[src/rtl/control_loop_cmd_bridge.sv]
// rtl/control_loop_cmd_bridge.sv - Wishbone slave that runs control-loop command handshakes for the CPU
//
// Purpose: the CPU loads a 64-bit input word and a command code through
// 32-bit registers, then triggers a transaction. The bridge raises start_cmd,
// waits for finish_cmd (or a timeout), latches word_out, waits for the loop to
// drop finish_cmd, and reports busy/done/timeout/collision status.
//
// Ports:
//   clk, rst_L          - single clock, synchronous active-low reset
//   wb_cyc/stb/we/adr   - Wishbone classic request (3-bit word address)
//   wb_dat_w, wb_dat_r  - write data in, registered read data out
//   wb_ack              - registered single-cycle acknowledge
//   cmd, word_in        - command and data presented to the loop
//   word_out            - data returned by the loop
//   start_cmd           - request to the loop
//   finish_cmd          - completion from the loop

`ifndef CONTROL_LOOP_CMD_WIDTH
`define CONTROL_LOOP_CMD_WIDTH 8
`endif

module control_loop_cmd_bridge #(
  parameter int CMD_WID     = `CONTROL_LOOP_CMD_WIDTH,
  parameter int DATA_WID    = 64,
  parameter int TIMEOUT_WID = 24,
  parameter int TIMEOUT     = 1_000_000
) (
  input  logic                clk,
  input  logic                rst_L,
  input  logic                wb_cyc,
  input  logic                wb_stb,
  input  logic                wb_we,
  input  logic [2:0]          wb_adr,
  input  logic [31:0]         wb_dat_w,
  output logic [31:0]         wb_dat_r,
  output logic                wb_ack,
  output logic [CMD_WID-1:0]  cmd,
  output logic [DATA_WID-1:0] word_in,
  input  logic [DATA_WID-1:0] word_out,
  output logic                start_cmd,
  input  logic                finish_cmd
);

  typedef enum logic [1:0] {
    S_IDLE    = 2'd0,
    S_REQ     = 2'd1,
    S_RELEASE = 2'd2
  } state_e;

  localparam logic [2:0] ADR_CTRL    = 3'd0;
  localparam logic [2:0] ADR_WIN_LO  = 3'd1;
  localparam logic [2:0] ADR_WIN_HI  = 3'd2;
  localparam logic [2:0] ADR_WOUT_LO = 3'd3;
  localparam logic [2:0] ADR_WOUT_HI = 3'd4;

  localparam logic [TIMEOUT_WID-1:0] CNT_LAST = TIMEOUT_WID'(TIMEOUT - 1);

  state_e                 state_q, state_d;
  logic [TIMEOUT_WID-1:0] cnt_q, cnt_d;
  logic [CMD_WID-1:0]     cmd_q, cmd_d;
  logic [DATA_WID-1:0]    win_q, win_d;
  logic [DATA_WID-1:0]    wout_q, wout_d;
  logic                   done_q, done_d;
  logic                   timeout_q, timeout_d;
  logic                   coll_q, coll_d;
  logic                   ack_q, ack_d;
  logic [31:0]            dat_r_q, dat_r_d;

  logic        bus_req;
  logic        bus_wr;
  logic        busy;
  logic        start_req;
  logic [63:0] win64;
  logic [63:0] wout64;
  logic [63:0] win_wr_lo;
  logic [63:0] win_wr_hi;
  logic [31:0] rd_data;

  // A request is accepted only while ack is low, so a master that holds
  // cyc/stb through the ack cycle gets exactly one ack per access.
  assign bus_req   = wb_cyc & wb_stb & ~ack_q;
  assign bus_wr    = bus_req & wb_we;
  assign busy      = (state_q != S_IDLE);
  assign start_req = bus_wr && (wb_adr == ADR_CTRL) && !wb_dat_w[31] && !busy;

  // 64-bit views so the halves map cleanly for any DATA_WID up to 64; bits
  // at or above DATA_WID read as zero and are dropped on write.
  assign win64     = 64'(win_q);
  assign wout64    = 64'(wout_q);
  assign win_wr_lo = {win64[63:32], wb_dat_w};
  assign win_wr_hi = {wb_dat_w, win64[31:0]};

  always_comb begin : read_mux
    rd_data = 32'd0;
    case (wb_adr)
      ADR_CTRL:    rd_data = {28'd0, coll_q, timeout_q, done_q, busy};
      ADR_WIN_LO:  rd_data = win64[31:0];
      ADR_WIN_HI:  rd_data = win64[63:32];
      ADR_WOUT_LO: rd_data = wout64[31:0];
      ADR_WOUT_HI: rd_data = wout64[63:32];
      default:     rd_data = 32'd0;
    endcase
  end

  always_comb begin : next_state
    state_d   = state_q;
    cnt_d     = cnt_q;
    cmd_d     = cmd_q;
    win_d     = win_q;
    wout_d    = wout_q;
    done_d    = done_q;
    timeout_d = timeout_q;
    coll_d    = coll_q;
    ack_d     = bus_req;
    dat_r_d   = (bus_req && !wb_we) ? rd_data : 32'd0;

    // Register writes. cmd and word_in are frozen while busy; an attempt to
    // change them (or to start again) is acked but only flags a collision.
    if (bus_wr) begin
      case (wb_adr)
        ADR_CTRL: begin
          if (wb_dat_w[31]) begin
            coll_d = 1'b0;
          end else if (busy) begin
            coll_d = 1'b1;
          end else begin
            cmd_d     = wb_dat_w[CMD_WID-1:0];
            done_d    = 1'b0;
            timeout_d = 1'b0;
          end
        end
        ADR_WIN_LO: begin
          if (busy) coll_d = 1'b1;
          else      win_d  = win_wr_lo[DATA_WID-1:0];
        end
        ADR_WIN_HI: begin
          if (busy) coll_d = 1'b1;
          else      win_d  = win_wr_hi[DATA_WID-1:0];
        end
        default: begin
        end
      endcase
    end

    // Handshake sequencing. start_cmd is decoded from S_REQ, so it rises on
    // the start write's ack edge and falls on the edge that leaves S_REQ.
    case (state_q)
      S_IDLE: begin
        if (start_req) begin
          state_d = S_REQ;
          cnt_d   = '0;
        end
      end
      S_REQ: begin
        // Finish is checked first so it wins over a simultaneous expiry.
        if (finish_cmd) begin
          wout_d  = word_out;
          state_d = S_RELEASE;
        end else if (cnt_q == CNT_LAST) begin
          timeout_d = 1'b1;
          state_d   = S_RELEASE;
        end else begin
          cnt_d = cnt_q + TIMEOUT_WID'(1);
        end
      end
      S_RELEASE: begin
        if (!finish_cmd) begin
          state_d = S_IDLE;
          if (!timeout_q) done_d = 1'b1;
        end
      end
      default: begin
        state_d = S_IDLE;
      end
    endcase
  end

  always_ff @(posedge clk) begin
    if (!rst_L) begin
      state_q   <= S_IDLE;
      cnt_q     <= '0;
      cmd_q     <= '0;
      win_q     <= '0;
      wout_q    <= '0;
      done_q    <= 1'b0;
      timeout_q <= 1'b0;
      coll_q    <= 1'b0;
      ack_q     <= 1'b0;
      dat_r_q   <= 32'd0;
    end else begin
      state_q   <= state_d;
      cnt_q     <= cnt_d;
      cmd_q     <= cmd_d;
      win_q     <= win_d;
      wout_q    <= wout_d;
      done_q    <= done_d;
      timeout_q <= timeout_d;
      coll_q    <= coll_d;
      ack_q     <= ack_d;
      dat_r_q   <= dat_r_d;
    end
  end

  assign wb_ack    = ack_q;
  assign wb_dat_r  = dat_r_q;
  assign cmd       = cmd_q;
  assign word_in   = win_q;
  assign start_cmd = (state_q == S_REQ);

endmodule

[config.mk]
export PLATFORM = asap7
export DESIGN_NAME = control_loop_cmd_bridge
export DESIGN_NICKNAME = d
export VERILOG_FILES = /design/src/rtl/control_loop_cmd_bridge.sv
export SDC_FILE = /design/constraint.sdc
export NUM_CORES = 1
export LEC_CHECK = 0
export BUFFER_PORTS_ARGS = -buffer_cell BUFx4_ASAP7_75t_R
export CORE_UTILIZATION = 50
export CORNER = TC
export DETAILED_ROUTE_END_ITERATION = 12
export PLACE_DENSITY = 0.79
export SYNTH_ARGS = -nofsm -noshare
export SYNTH_HDL_FRONTEND = slang
export SYNTH_SLANG_ARGS = --single-unit
[constraint.sdc]
# times in ps, capacitances in fF
create_clock -name clk -period 290 [get_ports clk]
set_input_delay 58 -clock clk [delete_from_list [all_inputs] [get_ports clk]]
set_output_delay 58 -clock clk [all_outputs]
set_load 10 [all_outputs]
==> metrics, run 1 <==
Layout Skew 8.40 ps; gr usage total 11.2%; R2R Path Start cnt_q[5]$_SDFFE_PN0P_; Final Hold Fails 0; Via density 7.41; Final Critical Period 294 ps; FILL cells 1238; nets 1302; Final Worst Setup Slack -4.22 ps; First DRT Iteration DRCs 193; pwr/cell area a little under 10000 nW/um2; final WL 3.02 mm; Critical Path Start Type register; failing checks setup timing; Area Growth Syn to Fin 27.3%; first-pass GRT wire length 4.59 mm; internal power 1.19 mW; Seq pwr share roughly 50%; share of layout cells above drive strength 1 45.0%; PortBufs 210; Post-Synthesis Cells 957; DR WL/cell 2.28 um; Critical-path top delay cell DFFHQNx1; area leader, netlist DFFHQNx1; first-pass iteration count of the detailed router 4; vias in the first global route 8713; Design Area, Final around 160 um2; R2R setup slack -4 ps; die height 17.9 um; NetSw 397 uW; cell area after synthesis about 130 um2; CP peak stage delay ~56 ps; H-Tree Depth 4; Die Area 319 um2; clock root cell BUFx4; Sw Share 25.0%; sequential-to-total area share from yosys stat 45.8%; Initial Utilization 50.8%; P_leak 178 nW; core box area between 200 and 250 um2; Core Util, Final between 60% and 70%; drc violations 0; maximum clock rate 3400 MHz; ANT nets after route 0; adder-cell share of the synthesized area 0%; Clk pwr share 41.5%; Die X 17.9 um; Rows 58; CTS tree done; crit end category register; RSZ-0062 raised after global routing true; measured slew at the worst slew-check pin 136 ps; CP Max Fanout 3; FF+latch count, synth 198; Worst Hold End wb_ack$_SDFF_PN0_; Worst VDD drop roughly 5000 uV; outcome finished, violations left; n_diodes 0; crit path DAT 373 ps; grt ovf 0; CP cell instances OR3x1, OR4x1, OR4x1, BUFx3, OR2x2, AO21x1, AO32x1; vias post-DR 9819; register area 57.7 um2; Slew Viols, Final 0; XOR/XNOR share of the synthesized area less than 1%; Max-slew headroom a little under three fifths; main combinational cell family by area after synthesis compound AO/OA/AOI/OAI gates; Clock Pin Slew Worst Setup and Hold Paths 26 ps; hold depth 2; Placed Instance Area 153 um2; Clock Latency Late Sink about 90 ps; most used cell, CP OR4x1; CP required 369 ps; Mean Syn Cell Area 0.132 um2; CTS sink cnt 198; hpwl dp approximately 2.2 mm; Gate power share 7.2%; Yosys Warn Count 1; synth unique cells 26; final setup fails 3; fin crit share 101%; FF-to-FF End cnt_q[22]$_SDFFE_PN0P_; number of cells on the worst reg-to-reg path 7; Post-Syn Nets 1062; synth top area cells DFFHQNx1 46%, OA211x2 10%, NAND2x1 5.6%, OA21x2 5.4%, INVx1 4.8%; maxcap violations 0; GP Congestion about 0.56; Hold Startpoint wb_stb; CTS max path bufs 2; min-delay worst type in -> reg; share of the synthesized area in the top cell type approximately 46%; worst setup path class reg -> reg; CTS Buf Count 17; multi-input logic area 57.0 um2; simple-gate share of the synthesized area 16.4%; post-synthesis compound-gate area fraction 28.4%; Ports 211; largest net degree at the start of global routing 78
==> cell type report <==
cell class                 count  share of cell area [%]
clock buffer                  19                    2.50
timing repair buffer         295                    18.7
tap                          116                    2.11
multi-input combinational    547                    35.6
clock inverter                12                    1.27
sequential                   198                    36.0
inverter                     138                    3.79
==> power by group through the flow <==
stage | sequential [mW] | clock [mW] | combinational (mW)
2_1_floorplan | 0.845 | 0 | 0.0565
3_3_place_gp | 0.845 | 0 | 0.113
3_5_place_dp | 0.845 | 0 | 0.114
4_1_cts | 0.815 | 0.662 | 0.114
5_1_grt | 0.813 | 0.684 | 0.119
6_report | 0.814 | 0.658 | 0.114
==> synth_stat cells <==
master      n
DFFHQNx1  198
INVx1     138
OA211x2   111
NAND2x1    80
BUFx2      71
OA21x2     67
AND3x1     48
AO21x1     47
NOR2x1     40
AO22x1     31
OAI22x1    30
AND2x2     17
OR3x1      16
AO32x1     12
OAI21x1    12
OR2x2      10
OR4x1       7
AND4x1      6
AND5x1      4
BUFx6f      3
OA222x2     2
OR3x2       2
OR5x1       2
AOI21x1     1
OA22x2      1
XOR2x2      1
==> how the worst max path moves through the flow <==
stage          depth (start not counted)                      to                  start
3_5_place_dp                           7   cnt_q[9]$_SDFFE_PN0P_              wb_adr[0]
2_1_floorplan                          6  cnt_q[23]$_SDFFE_PN0P_  cnt_q[0]$_SDFFE_PN0P_
5_1_grt                                7  cnt_q[22]$_SDFFE_PN0P_  cnt_q[5]$_SDFFE_PN0P_
3_3_place_gp                           7   cnt_q[9]$_SDFFE_PN0P_              wb_adr[0]
6_report                               7  cnt_q[22]$_SDFFE_PN0P_  cnt_q[5]$_SDFFE_PN0P_
4_1_cts                                7  cnt_q[22]$_SDFFE_PN0P_  cnt_q[8]$_SDFFE_PN0P_
==> layout by cell type, fill, tap and decap left out, types with 2 or more instances in the layout <==
master     synthesis  routed
INVx5              0       4
BUFx3              0      67
OA21x2            67      67
INVx8              0       3
CKINVDCx8          0       2
AND2x2            17      17
AO32x1            12      12
OA211x2          111     111
AND3x1            48      48
OR5x1              2       2
OR4x1              7       7
BUFx4              0     210
AO21x1            47      47
OR3x1             16      16
OR2x2             10       9
BUFx10             0      18
AO22x1            31      31
INVx2              0       3
BUFx6f             3      16
OAI21x1           12      12
AND4x1             6       6
INVx6              0       2
NAND2x1           80      78
OAI22x1           30      30
DFFHQNx1         198     198
AND5x1             4       3
OR3x2              2       2
INVx1            138     135
NAND2x2            0       2
OA222x2            2       2
NOR2x1            40      39
==> sequential cells by signal, indices dropped and copies added (netlist names), 2 cells and up <==
name / count
wout64: 64
wb_dat_r: 32
cnt_q: 24
state_q: 2
word_in: 64
cmd: 8
==> per-stage QoR <==
step / hold WS [ps] / cells / TNS (ps) / setup WS (ps) / total power, mW
finish: 8.18 / 1325 / -9.56 / -4.22 / 1.59
global route: 2.03 / 1325 / -39.4 / -8.10 / 1.62
CTS: 2.18 / 1320 / -9.18 / -4.16 / 1.59
detailed placement: 69.7 / 1280 / -580 / -24.1 / 0.959
global placement: 68.8 / 1280 / -467 / -22.5 / 0.959
floorplan: 61.5 / 957 / -190 / -30.6 / 0.902
==> kinds of logic (layout without fill, tap and decap cells) <==
logic type / count (synthesis) / after routing
buffers and inverters: 212 / 464
AO/OA/AOI/OAI: 314 / 314
XOR/XNOR: 1 / 1
flip-flops: 198 / 198
AND/OR/NAND/NOR: 232 / 232
==> critical path, delay by kind of cell, from the launching register on <==
family	cells	cell delay, ps
and+or+nand+nor	4	156
DFF	1	56
AOI/OAI and AO/OA	2	47
buffers and inverters	1	23
==> layer usage <==
metal	up-vias	wire length (um)	global-route usage, %
M2	5253	1160	26.5
M4	151	302	3.30
M5	0	134	3.50
M3	639	1430	21.8
M1	3776	-	-
M7	-	0	0
M6	0	0	0
==> timing repair <==
action,in CTS,in global routing
cloned,0,0
pin swaps,10,11
hold endpoints to repair,0,1
hold buffers,0,1
setup endpoints to repair,15,15
resized for setup,6,2
setup buffers,9,4
No activity file was read; power rests on OpenSTA's default activity.
==> inputs of run 2 (changes only) <==
--- a/config.mk
+++ b/config.mk
@@ -9,7 +9,7 @@
 export CORE_UTILIZATION = 50
 export CORNER = TC
 export DETAILED_ROUTE_END_ITERATION = 12
-export PLACE_DENSITY = 0.79
+export PLACE_DENSITY = 0.76
 export SYNTH_ARGS = -nofsm -noshare
 export SYNTH_HDL_FRONTEND = slang
 export SYNTH_SLANG_ARGS = --single-unit
==> metrics, run 2 (synthesis gave the netlist of run 1 again) <==
setup_tns -15.7 ps; clock root cell BUFx4; min-delay worst type in -> reg; most common cell after layout, fill and taps aside BUFx4; most used cell, CP OR3x2; Final Worst Setup Slack -4.44 ps; M3 WL post-DR 1.42 mm; Clock Pin Slew Worst Setup and Hold Paths 22 ps; Core Util, Final between 60% and 70%; Critical-path top delay cell DFFHQNx1; RSZ-0062 raised after global routing true; final WL 3.01 mm; Rows just under 60; measured slew at the worst slew-check pin a little under 200 ps; CP required between 300 and 400 ps; Die Area ~320 um2; worst setup path class reg -> reg; NetSw 415 uW; Max-slew headroom approximately two fifths; Hold Startpoint wb_stb; CTS sink cnt approximately 200; hpwl dp 2.14 mm; vias post-DR 9656; CP cell instances OR3x2, OR4x1, OR3x2, OR3x1, AO21x1, AO32x1; CTS max path bufs 2; overall power 1.57 mW; Clk pwr share about 41%; outcome finished, violations left; failing checks setup timing; Setup crit start cnt_q[1]$_SDFFE_PN0P_; Initial Utilization 50.8%; CP peak stage delay ~56 ps; die height 17.9 um; first-pass GRT wire length 4.61 mm; final setup fails 6; crit path DAT 373 ps; H-Tree Depth 4; Critical Path Start Type register; Slew Viols, Final 0; WL M4 329 um; commonest non-fill, non-tap cells in the layout 210 x BUFx4, 198 x DFFHQNx1, 135 x INVx1; PortBufs 210; R2R Path Start cnt_q[1]$_SDFFE_PN0P_; internal power 1.15 mW; multi-input logic area ~57 um2; Design Area, Final 160 um2; maxcap violations 0; Placed Instance Area 153 um2; DR WL/cell between 2 and 2.5 um; wl on M2 1.15 mm; core box area 248 um2; grt ovf 0; n_diodes 0; vias in the first global route 8714; Via density about 7.3; GP Congestion 0.542; Die X 17.9 um; Clock Latency Late Sink 88 ps; Ports 211; first-pass iteration count of the detailed router 4; maximum clock rate 3400 MHz; register area 57.7 um2; pwr/cell area 9770 nW/um2; gr usage total 11.2%; CP Max Fanout 7; Area Growth Syn to Fin 27.3%; Worst VDD drop 5820 uV; Layout Skew 7.36 ps; fin crit share 102%; ANT nets after route 0; Final Critical Period 294 ps; CTS Buf Count 17; Gate power share about 7.4%; drc violations 0; Seq pwr share 51.9%; Final Hold Fails 0; P_leak 177 nW; Sw Share 26.5%; CTS tree done; largest net degree at the start of global routing 136; crit end category register; First DRT Iteration DRCs 237; share of layout cells above drive strength 1 44.8%; nets roughly 1300; FILL cells 1241
[run 2: changes by cell type in the layout (fill, tap and decap cells not counted), sizes merged]
cell	before	now
CKINVDC	3	5
BUF	314	306
[run 2: timing repair]
item	CTS	global route
hold endpoints to repair	0	1
hold buffers	0	1
resized for setup	8	6
pin swaps	10	14
setup buffers	4	8
setup endpoints to repair	14	40
[run 2: cell type report]
type | instances | share of cell area, %
clock buffers | 18 | 2.15
flip-flops and latches | 198 | 36.0
repair buffers | 288 | 18.6
well taps | 116 | 2.11
inverters | 138 | 3.80
clock inverters | 14 | 1.75
multi-input cells | 547 | 35.6
[run 2: stage by stage]
step	setup WS, ps	cells	hold WS [ps]
4_1_cts	-13.2	1311	0.227
6_report	-4.44	1319	6.56
2_1_floorplan	-30.6	957	61.5
5_1_grt	-12.3	1319	0.539
3_5_place_dp	-24.2	1275	68.7
3_3_place_gp	-19.8	1275	68.2
[run 2: path summary, 6_finish.rpt]
kind                            end  slack [ps]  cells past startpoint
max          cnt_q[17]$_SDFFE_PN0P_          -4                      6
min reg2reg   cnt_q[7]$_SDFFE_PN0P_          69                      2
min               wb_ack$_SDFF_PN0_           7                      2
max reg2reg  cnt_q[17]$_SDFFE_PN0P_          -4                      6
[run 2: per-layer routing]
layer	GRT usage, %	vias up	share of wire (%)
M7	0	-	0
M6	0	0	0
M5	2.89	0	3.6
M4	3.68	141	11
M3	21.6	598	47
M2	26.6	5154	38
M1	-	3763	-
[run 2: critical path, delay by kind of cell, from the launching register on]
kind	cells	cell delay, ps
flops	1	56
compound gates	2	51
simple gates	4	177
[run 2: power by group through the flow]
| stage | logic (mW) | registers, mW | clock network [mW] |
|---|---|---|---|
| after floorplan | 0.0565 | 0.845 | 0 |
| after global placement | 0.114 | 0.845 | 0 |
| after detailed placement | 0.115 | 0.845 | 0 |
| after CTS | 0.115 | 0.814 | 0.641 |
| after global routing | 0.120 | 0.812 | 0.664 |
| final | 0.115 | 0.813 | 0.638 |
